### src/rtl/dest_scoreboard.sv
// dest_scoreboard: issue-side destination scoreboard.
// Keeps a small pending-write counter for each of the 32 GPRs and 32 FPRs.
// Decoded instructions are held back while a source still has a write in
// flight (RAW), while the destination counter is full, or while the
// outstanding-write total is full. Counters drop as writebacks retire.
// GPR r0 is hard-wired, so it is never tracked and never reported busy.
module dest_scoreboard #(
  parameter int CNT_W   = 2,
  parameter int TOTAL_W = 6
) (
  input  logic               clk,
  input  logic               rst_n,
  input  logic               flush,
  input  logic               issue_valid,
  input  logic               issue_gen,
  input  logic               issue_flt,
  input  logic [4:0]         issue_reg_num,
  input  logic [2:0]         src_valid,
  input  logic [2:0]         src_flt,
  input  logic [2:0][4:0]    src_reg_num,
  output logic               issue_ready,
  input  logic               wb_valid,
  input  logic               wb_flt,
  input  logic [4:0]         wb_reg_num,
  output logic [TOTAL_W-1:0] busy_total,
  output logic               err_underflow
);

  localparam logic [CNT_W-1:0]   CNT_MAX   = {CNT_W{1'b1}};
  localparam logic [TOTAL_W-1:0] TOTAL_MAX = {TOTAL_W{1'b1}};

  // Registered per-register pending counters and their next values
  logic [CNT_W-1:0]   cnt_g     [32];
  logic [CNT_W-1:0]   cnt_f     [32];
  logic [CNT_W-1:0]   cnt_g_nxt [32];
  logic [CNT_W-1:0]   cnt_f_nxt [32];
  logic [TOTAL_W-1:0] busy_nxt;
  logic               err_nxt;

  // Destination decode
  logic               dest_g;
  logic               dest_f;
  logic               dest_trk;
  logic [CNT_W-1:0]   dest_cnt;

  // Hazard terms
  logic               raw;
  logic               sat;
  logic               full;

  // Issue / writeback qualification
  logic               accept;
  logic               accept_g;
  logic               accept_f;
  logic               wb_trk;
  logic [CNT_W-1:0]   wb_cnt;
  logic               retire_ok;
  logic               retire_err;

  // Saturating counter step: increment and decrement in the same cycle
  // cancel; the guards keep the counter from ever wrapping even if the
  // hazard logic upstream were bypassed.
  function automatic logic [CNT_W-1:0] cnt_step(
    input logic [CNT_W-1:0] cur,
    input logic             inc,
    input logic             dec
  );
    logic [CNT_W-1:0] res;
    res = cur;
    if (inc && !dec && (cur != CNT_MAX)) begin
      res = cur + 1'b1;
    end else if (dec && !inc && (cur != '0)) begin
      res = cur - 1'b1;
    end
    return res;
  endfunction

  // Same saturating step for the outstanding-write total.
  function automatic logic [TOTAL_W-1:0] total_step(
    input logic [TOTAL_W-1:0] cur,
    input logic               inc,
    input logic               dec
  );
    logic [TOTAL_W-1:0] res;
    res = cur;
    if (inc && !dec && (cur != TOTAL_MAX)) begin
      res = cur + 1'b1;
    end else if (dec && !inc && (cur != '0)) begin
      res = cur - 1'b1;
    end
    return res;
  endfunction

  // Destination decode: GPR wins when both flags are set; r0 is untracked
  always_comb begin
    dest_g   = issue_gen;
    dest_f   = issue_flt && !issue_gen;
    dest_trk = (dest_g && (issue_reg_num != 5'd0)) || dest_f;
    dest_cnt = '0;
    if (dest_g) begin
      dest_cnt = cnt_g[issue_reg_num];
    end else if (dest_f) begin
      dest_cnt = cnt_f[issue_reg_num];
    end
  end

  // RAW detection over the three source operands, from registered counts only
  always_comb begin
    raw = 1'b0;
    for (int i = 0; i < 3; i++) begin
      if (src_valid[i]) begin
        if (src_flt[i]) begin
          if (cnt_f[src_reg_num[i]] != '0) begin
            raw = 1'b1;
          end
        end else if (src_reg_num[i] != 5'd0) begin
          if (cnt_g[src_reg_num[i]] != '0) begin
            raw = 1'b1;
          end
        end
      end
    end
  end

  // Stall decision; deliberately independent of issue_valid and flush
  always_comb begin
    sat         = dest_trk && (dest_cnt == CNT_MAX);
    full        = (busy_total == TOTAL_MAX);
    issue_ready = !(raw || sat || full);
  end

  // Qualify the issue and writeback events that actually change state
  always_comb begin
    accept   = issue_valid && issue_ready && !flush;
    accept_g = accept && dest_trk && dest_g;
    accept_f = accept && dest_trk && dest_f;

    wb_trk   = wb_valid && !flush && (wb_flt || (wb_reg_num != 5'd0));
    wb_cnt   = wb_flt ? cnt_f[wb_reg_num] : cnt_g[wb_reg_num];
    retire_ok  = wb_trk && (wb_cnt != '0);
    retire_err = wb_trk && (wb_cnt == '0);
  end

  // Next-state for every counter; flush clears everything but the error flag
  always_comb begin
    for (int r = 0; r < 32; r++) begin
      if (flush) begin
        cnt_g_nxt[r] = '0;
        cnt_f_nxt[r] = '0;
      end else begin
        cnt_g_nxt[r] = cnt_step(cnt_g[r],
                                accept_g && (issue_reg_num == 5'(r)),
                                retire_ok && !wb_flt && (wb_reg_num == 5'(r)));
        cnt_f_nxt[r] = cnt_step(cnt_f[r],
                                accept_f && (issue_reg_num == 5'(r)),
                                retire_ok && wb_flt && (wb_reg_num == 5'(r)));
      end
    end

    if (flush) begin
      busy_nxt = '0;
    end else begin
      busy_nxt = total_step(busy_total, accept_g || accept_f, retire_ok);
    end

    err_nxt = err_underflow || retire_err;
  end

  // State registers with asynchronous active-low reset
  always_ff @(posedge clk or negedge rst_n) begin
    if (!rst_n) begin
      for (int r = 0; r < 32; r++) begin
        cnt_g[r] <= '0;
        cnt_f[r] <= '0;
      end
      busy_total    <= '0;
      err_underflow <= 1'b0;
    end else begin
      for (int r = 0; r < 32; r++) begin
        cnt_g[r] <= cnt_g_nxt[r];
        cnt_f[r] <= cnt_f_nxt[r];
      end
      busy_total    <= busy_nxt;
      err_underflow <= err_nxt;
    end
  end

endmodule

### config.mk
export PLATFORM = asap7
export DESIGN_NAME = dest_scoreboard
export DESIGN_NICKNAME = d
export VERILOG_FILES = /design/src/rtl/dest_scoreboard.sv
export SDC_FILE = /design/constraint.sdc
export NUM_CORES = 1
export LEC_CHECK = 0
export BUFFER_PORTS_ARGS = -buffer_cell BUFx2_ASAP7_75t_R
export CAP_MARGIN = 15
export CORE_MARGIN = 1
export CORE_UTILIZATION = 25
export CORNER = BC
export DETAILED_ROUTE_END_ITERATION = 16
export GPL_TIMING_DRIVEN = 0
export PLACE_DENSITY = 0.46
export REMOVE_ABC_BUFFERS = 1
export SYNTH_ARGS = -nofsm -noshare
export SYNTH_HDL_FRONTEND = slang
export SYNTH_SLANG_ARGS = --single-unit
export TNS_END_PERCENT = 5
### constraint.sdc
# times in ps, capacitances in fF
create_clock -name clk -period 640 [get_ports clk]
set_clock_uncertainty 15 [all_clocks]
set_input_delay 192 -clock clk [delete_from_list [all_inputs] [get_ports clk]]
set_output_delay 192 -clock clk [all_outputs]
set_load 1 [all_outputs]
==> metrics.md, run 1 <==
| Metric | Value |
|---|---|
| Status | `finished, final reports clean` |
| Fmax | `about 1.6 GHz` |
| Worst setup SP type | `input pin` |
| R2r startpoint | `cnt_g[48]` |
| Pin count of the biggest net entering global routing | `51` |
| Hold slack | `between 20 and 30 ps` |
| R2R Setup Slk | `around 190 ps` |
| TritonCTS Buffers | `17` |
| Worst-skew pair later-pin latency | `a little under 70 ps` |
| Hold-fix buffers, CTS | `0` |
| Area Overhead vs Synth | `9.03%` |
| CP Class | `in -> out` |
| Tmin final | `between 600 and 700 ps` |
| Xor/xnor share of the synthesized area | `between 8 and 9%` |
| Worst Path Buf+Inv | `3` |
| Diode count | `0` |
| Vias/cell | `8.77` |
| Syn Inst Count | `roughly 1800` |
| Die area | `~1000 µm²` |
| Asr flop ratio synth | `100%` |
| Slowest CP cell | `OR2x6` |
| Cell Chain, Critical Path | `BUFx4f -> OR2x6 -> BUFx6f -> OA33x2 -> AO31x2 -> AO221x1 -> NAND3x1 -> AND3x1 -> BUFx2` |
| Clk sinks | `around 140` |
| IO Pins | `47` |
| H-tree depth | `4` |
| Seq/Total Area, Yosys | `23.1%` |
| Final Cycle Share | `between 90 and 100%` |
| Cell Pwr Density | `~3800 nW/µm²` |
| CP required | `~430 ps` |
| Largest family of logic cells by synthesized area | `simple AND/OR/NAND/NOR gates` |
| Syn. warnings | `1` |
| CP delay by family, top | `simple AND/OR/NAND/NOR gates` |
| Grt ovf | `0` |
| First-pass GRT wire length | `about 11000 µm` |
| Placer Congestion | `0.639` |
| Worst-case clock buffer depth | `2` |
| Worst Setup EP | `issue_ready` |
| Average size of a mapped cell | `around 0.12 µm²` |
| Initial Utilization | `approximately a quarter` |
| Commonest non-fill, non-tap cell in the layout | `AND2x2` |
| Chip width | `around 32 µm` |
| Yosys cell types | `between 40 and 50` |
| RSZ-0062 raised after global routing | `false` |
| P_leak | `144 nW` |
| Mapped cell area | `around 220 µm²` |
| Worst r2r path cells | `12` |
| Final Max Tran Viols | `0` |
| Core box area | `874 µm²` |
| WL/cell | `~3.7 µm` |
| Site row count | `roughly 110` |
| Initial DRC count | `502` |
| CP max FO | `35` |
| Tightest Hold Check Type | `reg -> reg` |
| Vias in the first global route | `between 15000 and 20000` |
| Compound-Gate Fraction of Synth Area | `26.1%` |
| # Max-Cap Violations | `0` |
| Slowest cell delay on critical path | `about 36 ps` |
| Via count | `between 15000 and 20000` |
| Post-DRT Antenna Nets | `0` |
| Hold Violations, Final | `0` |
| Fin worst setup slack | `roughly 5.4 ps` |
| Clock-pin slew on the worst setup and hold paths | `between 10 and 15 ps` |
| Simple logic cell fraction of the synthesized area | `~33%` |
| Worst Setup SP | `src_reg_num[5]` |
| Worst path depth | `9` |
| Post-synthesis adder-cell area fraction | `less than 1%` |
| CP endpoint kind | `output pin` |
| Yosys reg bits | `135` |
| Worst-Margin Slew | `~200 ps` |
| Worst IR drop on VDD | `between 2 and 2.5 mV` |
| IO Port Bufs | `46` |
| Synth Flop Type | `DFFASRHQNx1` |
| Final net count | `~1900` |
| Power Total | `about 0.00092 W` |
| Share of layout cells above drive strength 1 | `a little over a third` |
| R2r endpoint | `cnt_g[41]` |
| First-pass DRT Iterations | `4` |
| Die height | `between 30 and 40 µm` |
| Most frequent cells in the layout | `173 x AND2x2, 170 x NAND2x1, 148 x AND3x1` |
| Drt total wl | `slightly below 8000 µm` |
| CP Data Arrival Time | `428 ps` |
| Setup violations, final | `0` |
| Post-place setup slack | `-195 ps` |
| Clock Tree Root | `BUFx8` |
| Max-slew headroom | `between 30% and 40%` |
| Final Core Density | `between 20 and 30%` |
| TritonCTS clock tree | `built` |
| GRT Util Overall | `about a tenth` |
| DRC viols | `0` |
| DPL Wire Length | `~5600 µm` |
state kept, by name, summed over array words and instances, names as in the netlist:
name	cells
cnt_g	64
err_underflow	1
cnt_f	64
busy_total	6
layer usage:
layer  up-vias  GRT usage, %  routed length (µm)
M4         134          2.99                 751
M5           6          2.68                 281
M7           -        0.0608                   4
M3        1329          18.4                3780
M2       11000          21.3                3120
M6           4         0.148                  14
M1        6359             -                   -
cell families (layout without fill, tap and decap cells):
group                      after synthesis  in the layout
adders and majority gates                1              1
xor gates and xnor gates               121            121
and+or+nand+nor                        783            784
other                                    1            135
AOI/OAI and AO/OA                      443            443
buffers and inverters                  299            253
DFF                                    135            135
what timing repair did:
action                                  CTS  global route
endpoints found under the setup margin   35             1
setup buffers                             6             5
cloned                                   11             2
resized for setup                        53            10
endpoints found under the hold margin     0             0
pin swaps                                 4             6
final cells by class:
type                       instances  area (µm²)
multi-input combinational       1349         152
timing repair inverter             4       0.350
tap                              273        7.96
timing repair buffer              75        9.68
sequential                       135        51.2
inverter                         142        6.74
clock buffer                      25        6.90
clock inverter                     7       0.642
fill                            4035         633
tie                              135        5.90
power breakdown:
part,leakage (nW),switching (W),internal (W)
Clock,7.35,0.000170,0.000316
Sequential,13.5,0.00000685,0.000182
Combinational,123,0.000153,0.0000968
Total,144,0.000330,0.000595
cells in the mapped netlist, types with 13 or more instances:
master       number  share of area, %
OA33x2           18               1.2
AND2x2          173               6.8
OR5x1            13              0.69
OR2x2            15              0.59
NAND3x1          33               2.4
NAND2x1         172               6.8
BUFx3            14              0.55
AO21x1           84               3.3
AND4x1           38               1.8
INVx1           138               2.7
AND3x1          148               5.9
XNOR2x2         109               7.9
AOI21x1          38               2.0
NOR3x1           14               1.0
OR4x1            26               1.2
AO221x1          14              0.92
OR3x1            76               3.0
AO211x2          13               1.4
NOR2x1           50               2.0
AND5x1           20               1.1
BUFx2           136               4.5
OA31x2           24               2.4
OA211x2         126               6.6
AOI211x1         39               3.1
DFFASRHQNx1     135                23
OA21x2           28               1.3
metrics by stage:
step	TNS [ps]	instances	cell area, µm²
global route	0	2145	241
global placement	-47638	2079	226
floorplan	-80.0	1760	215
finish	0	2145	241
detailed placement	-6983	2090	230
CTS	0	2139	241
how the worst min path moves through the flow:
| stage | from | end | slack, ps | cells past startpoint |
|---|---|---|---|---|
| 2_1_floorplan | cnt_g[62] | cnt_g[62] | 25 | 1 |
| 3_3_place_gp | cnt_g[62] | cnt_g[62] | 28 | 1 |
| 3_5_place_dp | cnt_g[63] | cnt_g[63] | 28 | 1 |
| 4_1_cts | cnt_g[63] | cnt_g[63] | 29 | 1 |
| 5_1_grt | cnt_g[62] | cnt_g[62] | 29 | 1 |
| 6_report | cnt_g[63] | cnt_g[63] | 28 | 1 |
(Power assumes the default switching activity.)
==> inputs of run 2 (changes only) <==
RECOVER_POWER = 100   (was unset)
==> metrics.md, run 2 (same netlist as run 1, synthesis figures left out) <==
| Metric | Value |
|---|---|
| Status | `finished, final reports clean` |
| Commonest non-fill, non-tap cell in the layout | `AND2x2` |
| Tmin final | `635 ps (+0.776 ps)` |
| CP endpoint kind | `output pin` |
| TritonCTS clock tree | `built` |
| RSZ-0062 raised after global routing | `false` |
| Post-DRT Antenna Nets | `0 (unchanged)` |
| Cell Pwr Density | `3830 nW/µm² (about the same)` |
| Final net count | `1899 (unchanged)` |
| Core box area | `874 µm² (unchanged)` |
| Clock Tree Root | `BUFx8` |
| IO Pins | `47 (unchanged)` |
| Post-place setup slack | `-195 ps (unchanged)` |
| Final Cycle Share | `99.3% (+0.12 points)` |
| DRC viols | `0 (unchanged)` |
| TritonCTS Buffers | `17 (unchanged)` |
| Clock-pin slew on the worst setup and hold paths | `12 ps (about the same)` |
| Fmax | `1.57 GHz (-0.12%)` |
| Hold path cells | `1 (unchanged)` |
| Vias/cell | `8.74 (-0.39%)` |
| Setup violations, final | `0 (unchanged)` |
| CP most frequent cell | `OA211x2` |
| GRT Util Overall | `9.33% (unchanged)` |
| Final Max Tran Viols | `0 (unchanged)` |
| IO Port Bufs | `46 (unchanged)` |
| CP Class | `in -> out` |
| Worst Setup EP | `issue_ready` |
| Max-slew headroom | `34.0% (-5.1 points)` |
| Worst Setup SP | `src_reg_num[10]` |
| R2R Setup Slk | `192 ps (-2 ps)` |
| Slowest CP cell | `OA211x2` |
| R2r endpoint | `cnt_g[41]` |
| Chip width | `31.7 µm (unchanged)` |
| Die height | `31.7 µm (unchanged)` |
| Largest registers | `cnt_f x64, cnt_g x64, busy_total x6` |
| Slowest cell delay on critical path | `37 ps (about the same)` |
| R2r startpoint | `cnt_g[48]` |
| P_leak | `143 nW (-0.47%)` |
| Drt total wl | `7970 µm (+0.14%)` |
| Final Core Density | `27.5% (-0.065 points)` |
| Register area | `51.2 µm² (unchanged)` |
| Site row count | `109 (unchanged)` |
| Worst-skew pair later-pin latency | `69 ps (about the same)` |
| Worst-Margin Slew | `211 ps (+16.4 ps)` |
| Worst setup SP type | `input pin` |
| Initial Utilization | `25.3% (unchanged)` |
| # Max-Cap Violations | `0 (unchanged)` |
| Vias in the first global route | `15900 (unchanged)` |
| Fin worst setup slack | `4.64 ps (-0.776 ps)` |
| First-pass GRT wire length | `11000 µm (unchanged)` |
| Pin count of the biggest net entering global routing | `51 (unchanged)` |
| CP Data Arrival Time | `428 ps (about the same)` |
| Area of the multi-input gates | `152 µm² (about the same)` |
| CP required | `433 ps (about the same)` |
| DPL Wire Length | `5600 µm (unchanged)` |
| Tightest Hold Check Type | `reg -> reg` |
| Hold Violations, Final | `0 (unchanged)` |
| Worst r2r path cells | `12 (unchanged)` |
| Fill cells | `4036 (+0.025%)` |
| Initial DRC count | `526 (+4.8%)` |
| Clk sinks | `135 (unchanged)` |
| Most frequent cells in the layout | `174 x AND2x2, 170 x NAND2x1, 148 x AND3x1` |
| Area Overhead vs Synth | `8.77%` |
| Grt ovf | `0 (unchanged)` |
| Diode count | `0 (unchanged)` |
| Die area | `1010 µm² (unchanged)` |
| Worst-case clock buffer depth | `2 (unchanged)` |
| WL/cell | `3.72 µm (+0.14%)` |
| Placer Congestion | `0.639 (unchanged)` |
| Share of layout cells above drive strength 1 | `35.3% (unchanged)` |
| CP max FO | `28 (-20%)` |
| First-pass DRT Iterations | `5 (+1)` |
| Cell Chain, Critical Path | `BUFx3 -> INVx4 -> OA211x2 -> OR4x1 -> OA211x2 -> AO22x2 -> AOI22x1 -> AND3x1 -> BUFx2` |
| Via count | `18700 (-0.39%)` |
| Hold-fix buffers, CTS | `0 (unchanged)` |
| Worst IR drop on VDD | `2.30 mV (about the same)` |
| Setup TNS | `0 ps (unchanged)` |
| H-tree depth | `4 (unchanged)` |
[run 2: stage by stage]
| step | instance area, µm² | hold slack (ps) | std cells | total power [W] |
|---|---|---|---|---|
| floorplan | 215 | 25.3 | 1760 | 0.000338 |
| global placement | 226 | 28.1 | 2079 | 0.000422 |
| detailed placement | 230 | 28.1 | 2090 | 0.000427 |
| CTS | 241 | 28.7 | 2139 | 0.000928 |
| global route | 241 | 29.5 | 2145 | 0.000948 |
| finish | 241 | 28.2 | 2145 | 0.000922 |
[run 2: metal layers]
metal | up-vias | global-route usage, % | wire length, µm
M7 | - | 0.0608 | 15
M6 | 6 | 0.148 | 19
M5 | 15 | 2.68 | 266
M4 | 149 | 2.99 | 778
M3 | 1305 | 18.4 | 3800
M2 | 10900 | 21.3 | 3100
M1 | 6359 | - | -
[run 2: repair_timing]
action / CTS / global route
resized for setup: 53 / 10
setup buffers: 6 / 5
hold endpoints to repair: 0 / 0
pin swaps: 4 / 6
cloned: 11 / 2
setup endpoints to repair: 35 / 1
[run 2: worst min-delay path by stage]
stage | startpoint | to | slack (ps)
5_1_grt | cnt_g[62] | cnt_g[62] | 29
3_5_place_dp | cnt_g[63] | cnt_g[63] | 28
3_3_place_gp | cnt_g[62] | cnt_g[62] | 28
6_report | cnt_g[63] | cnt_g[63] | 28
4_1_cts | cnt_g[63] | cnt_g[63] | 29
2_1_floorplan | cnt_g[62] | cnt_g[62] | 25
[run 2: layout make-up]
| cell class | count | share of cell area (%) |
|---|---|---|
| tap | 273 | 3.31 |
| clock inverter | 7 | 0.267 |
| timing repair inverter | 4 | 0.145 |
| tie | 135 | 2.45 |
| clock buffer | 25 | 2.87 |
| timing repair buffer | 75 | 3.81 |
| sequential | 135 | 21.3 |
| multi-input combinational | 1349 | 63.1 |
| inverter | 142 | 2.80 |
[run 2: power breakdown]
group / switching [W] / internal [W] / total [W]
combinational: 0.000153 / 0.0000954 / 0.000249
sequential: 0.00000684 / 0.000182 / 0.000189
clock: 0.000169 / 0.000316 / 0.000485
total: 0.000329 / 0.000593 / 0.000922
[run 2: worst max-delay path, delay by kind of cell]
kind                   cells  cell delay, ps
AND/OR/NAND/NOR            2              50
AO/OA/AOI/OAI              4             104
buffers and inverters      3              68
==> inputs of run 3 (changes only) <==
REMOVE_ABC_BUFFERS = unset   (was 1)
==> metrics.md, run 3 (same netlist as run 1, synthesis figures left out) <==
| Metric | Value |
|---|---|
| Status | `finished, final reports clean` |
| P_leak | `148 nW (+3.5%)` |
| Clock-pin slew on the worst setup and hold paths | `13 ps (about the same)` |
| Worst-Margin Slew | `231 ps (+19.2 ps)` |
| Pin count of the biggest net entering global routing | `48 (-5.9%)` |
| Slowest cell delay on critical path | `35 ps (-2 ps)` |
| Die height | `31.7 µm (unchanged)` |
| Tmin final | `634 ps (-1.24 ps)` |
| Final Core Density | `28.4% (+0.83 points)` |
| Cell Pwr Density | `3670 nW/µm² (-4.2%)` |
| Site row count | `109 (unchanged)` |
| CP max FO | `10 (-64%)` |
| TritonCTS Buffers | `17 (unchanged)` |
| H-tree depth | `4 (unchanged)` |
| Final Cycle Share | `99.1% (-0.19 points)` |
| Worst-case clock buffer depth | `2 (unchanged)` |
| TritonCTS clock tree | `built` |
| Hold slack | `30.2 ps (+2.01 ps)` |
| Worst Path Buf+Inv | `4 (+1)` |
| Post-DRT Antenna Nets | `0 (unchanged)` |
| Via count | `19900 (+6.2%)` |
| Grt ovf | `0 (unchanged)` |
| Clk sinks | `135 (unchanged)` |
| Slowest CP cell | `OA211x2` |
| IO Port Bufs | `34 (-26%)` |
| IO Pins | `47 (unchanged)` |
| CP endpoint kind | `output pin` |
| Initial DRC count | `554 (+5.3%)` |
| CP Class | `in -> out` |
| Diode count | `0 (unchanged)` |
| Wire length on M3 | `4350 µm (+15%)` |
| Worst setup SP type | `input pin` |
| Vias/cell | `8.78 (+0.52%)` |
| CP Data Arrival Time | `427 ps (about the same)` |
| Tightest Hold Check Type | `reg -> reg` |
| CP delay by family, top | `compound AO/OA/AOI/OAI gates` |
| Most frequent cells in the layout | `174 x AND2x2, 169 x NAND2x1, 153 x BUFx2` |
| Final net count | `2021 (+6.4%)` |
| Drt total wl | `9050 µm (+14%)` |
| RSZ-0062 raised after global routing | `false` |
| Chip width | `31.7 µm (unchanged)` |
| Cell Chain, Critical Path | `BUFx3 -> BUFx2 -> NAND2x1 -> OAI22x1 -> OA33x2 -> AO221x1 -> OA211x2 -> NOR3x2 -> BUFx6f -> AND3x1 -> BUFx2` |
| Vias in the first global route | `16100 (+1.2%)` |
| Worst IR drop on VDD | `2.90 mV (+26%)` |
| Setup violations, final | `0 (unchanged)` |
| DRT M2 WL | `3530 µm (+14%)` |
| Core box area | `874 µm² (unchanged)` |
| Layout Cells excl Fill | `2267 (+5.7%)` |
| GRT Util Overall | `10.5% (+1.2 points)` |
| Max-slew headroom | `28.0% (-6.0 points)` |
| # Max-Cap Violations | `0 (unchanged)` |
| First-pass DRT Iterations | `5 (unchanged)` |
| Share of layout cells above drive strength 1 | `38.9% (+3.7 points)` |
| Largest registers | `cnt_f x64, cnt_g x64, busy_total x6` |
| DRC viols | `0 (unchanged)` |
| Die area | `1010 µm² (unchanged)` |
| CP required | `433 ps (about the same)` |
| Routed wl M4 | `979 µm (+26%)` |
| Area Overhead vs Synth | `12.0%` |
| Design area | `248 µm² (+3.0%)` |
| Placer Congestion | `0.647 (+1.3%)` |
| Final Max Tran Viols | `0 (unchanged)` |
| Power Total | `0.000910 W (-1.3%)` |
| Initial Utilization | `25.3% (unchanged)` |
| Worst-skew pair later-pin latency | `78 ps (+8 ps)` |
| DPL Wire Length | `7180 µm (+28%)` |
| Commonest non-fill, non-tap cell in the layout | `AND2x2` |
| Fmax | `1.58 GHz (+0.20%)` |
| First-pass GRT wire length | `12000 µm (+9.4%)` |
| Hold Violations, Final | `0 (unchanged)` |
| WL/cell | `3.99 µm (+7.4%)` |
| Placed cell area | `238 µm² (+3.8%)` |
| CP most frequent cell | `BUFx2` |
| Clock Tree Root | `BUFx8` |
| Inst Count DP | `2227 (+6.6%)` |
[run 3: timing repair]
item	CTS	global route
endpoints found under the hold margin	0	0
cloned	0	1
hold buffers	0	0
setup buffers	2	6
pin swaps	1	2
resized for setup	31	24
setup endpoints to repair	1	1
[run 3: final cells by class]
type                       count  area, µm²
timing repair buffer          46       3.51
fill                        3995        626
clock inverter                14       2.83
tap                          273       7.96
tie                          135       5.90
inverter                     142       6.33
buffer                       156       13.0
multi-input combinational   1348        152
clock buffer                  18       5.54
sequential                   135       51.2
[run 3: worst paths after layout]
| kind | startpoint | to | slack (ps) | cells past startpoint |
|---|---|---|---|---|
| min in group asynchronous | rst_n | busy_total[2] | 106 | 1 |
| max in group asynchronous | rst_n | cnt_f[7] | 300 | 3 |
| hold / removal | cnt_g[62] | cnt_g[62] | 30 | 1 |
| hold reg to reg | cnt_g[62] | cnt_g[62] | 30 | 1 |
| setup reg to reg | cnt_f[52] | busy_total[2] | 164 | 16 |
| setup / recovery | src_reg_num[1] | issue_ready | 6 | 11 |
[run 3: routing by layer]
layer	part of all wire, %	track usage [%]
M7	0	0
M4	11	3.68
M5	2.1	1.77
M2	39	24.4
M3	48	21.1
M6	0	0
[run 3: per-stage QoR]
step | TNS (ps) | setup slack (ps)
5_1_grt | 0 | 0.168
2_1_floorplan | 0 | 12.5
3_5_place_dp | -51.6 | -51.6
6_report | 0 | 5.87
3_3_place_gp | -51.2 | -51.2
4_1_cts | 0 | 4.13
[run 3: where the power goes]
group | switching (W) | internal [W]
logic | 0.000157 | 0.0000964
clock network | 0.000196 | 0.000273
registers | 0.00000608 | 0.000182
total | 0.000359 | 0.000551
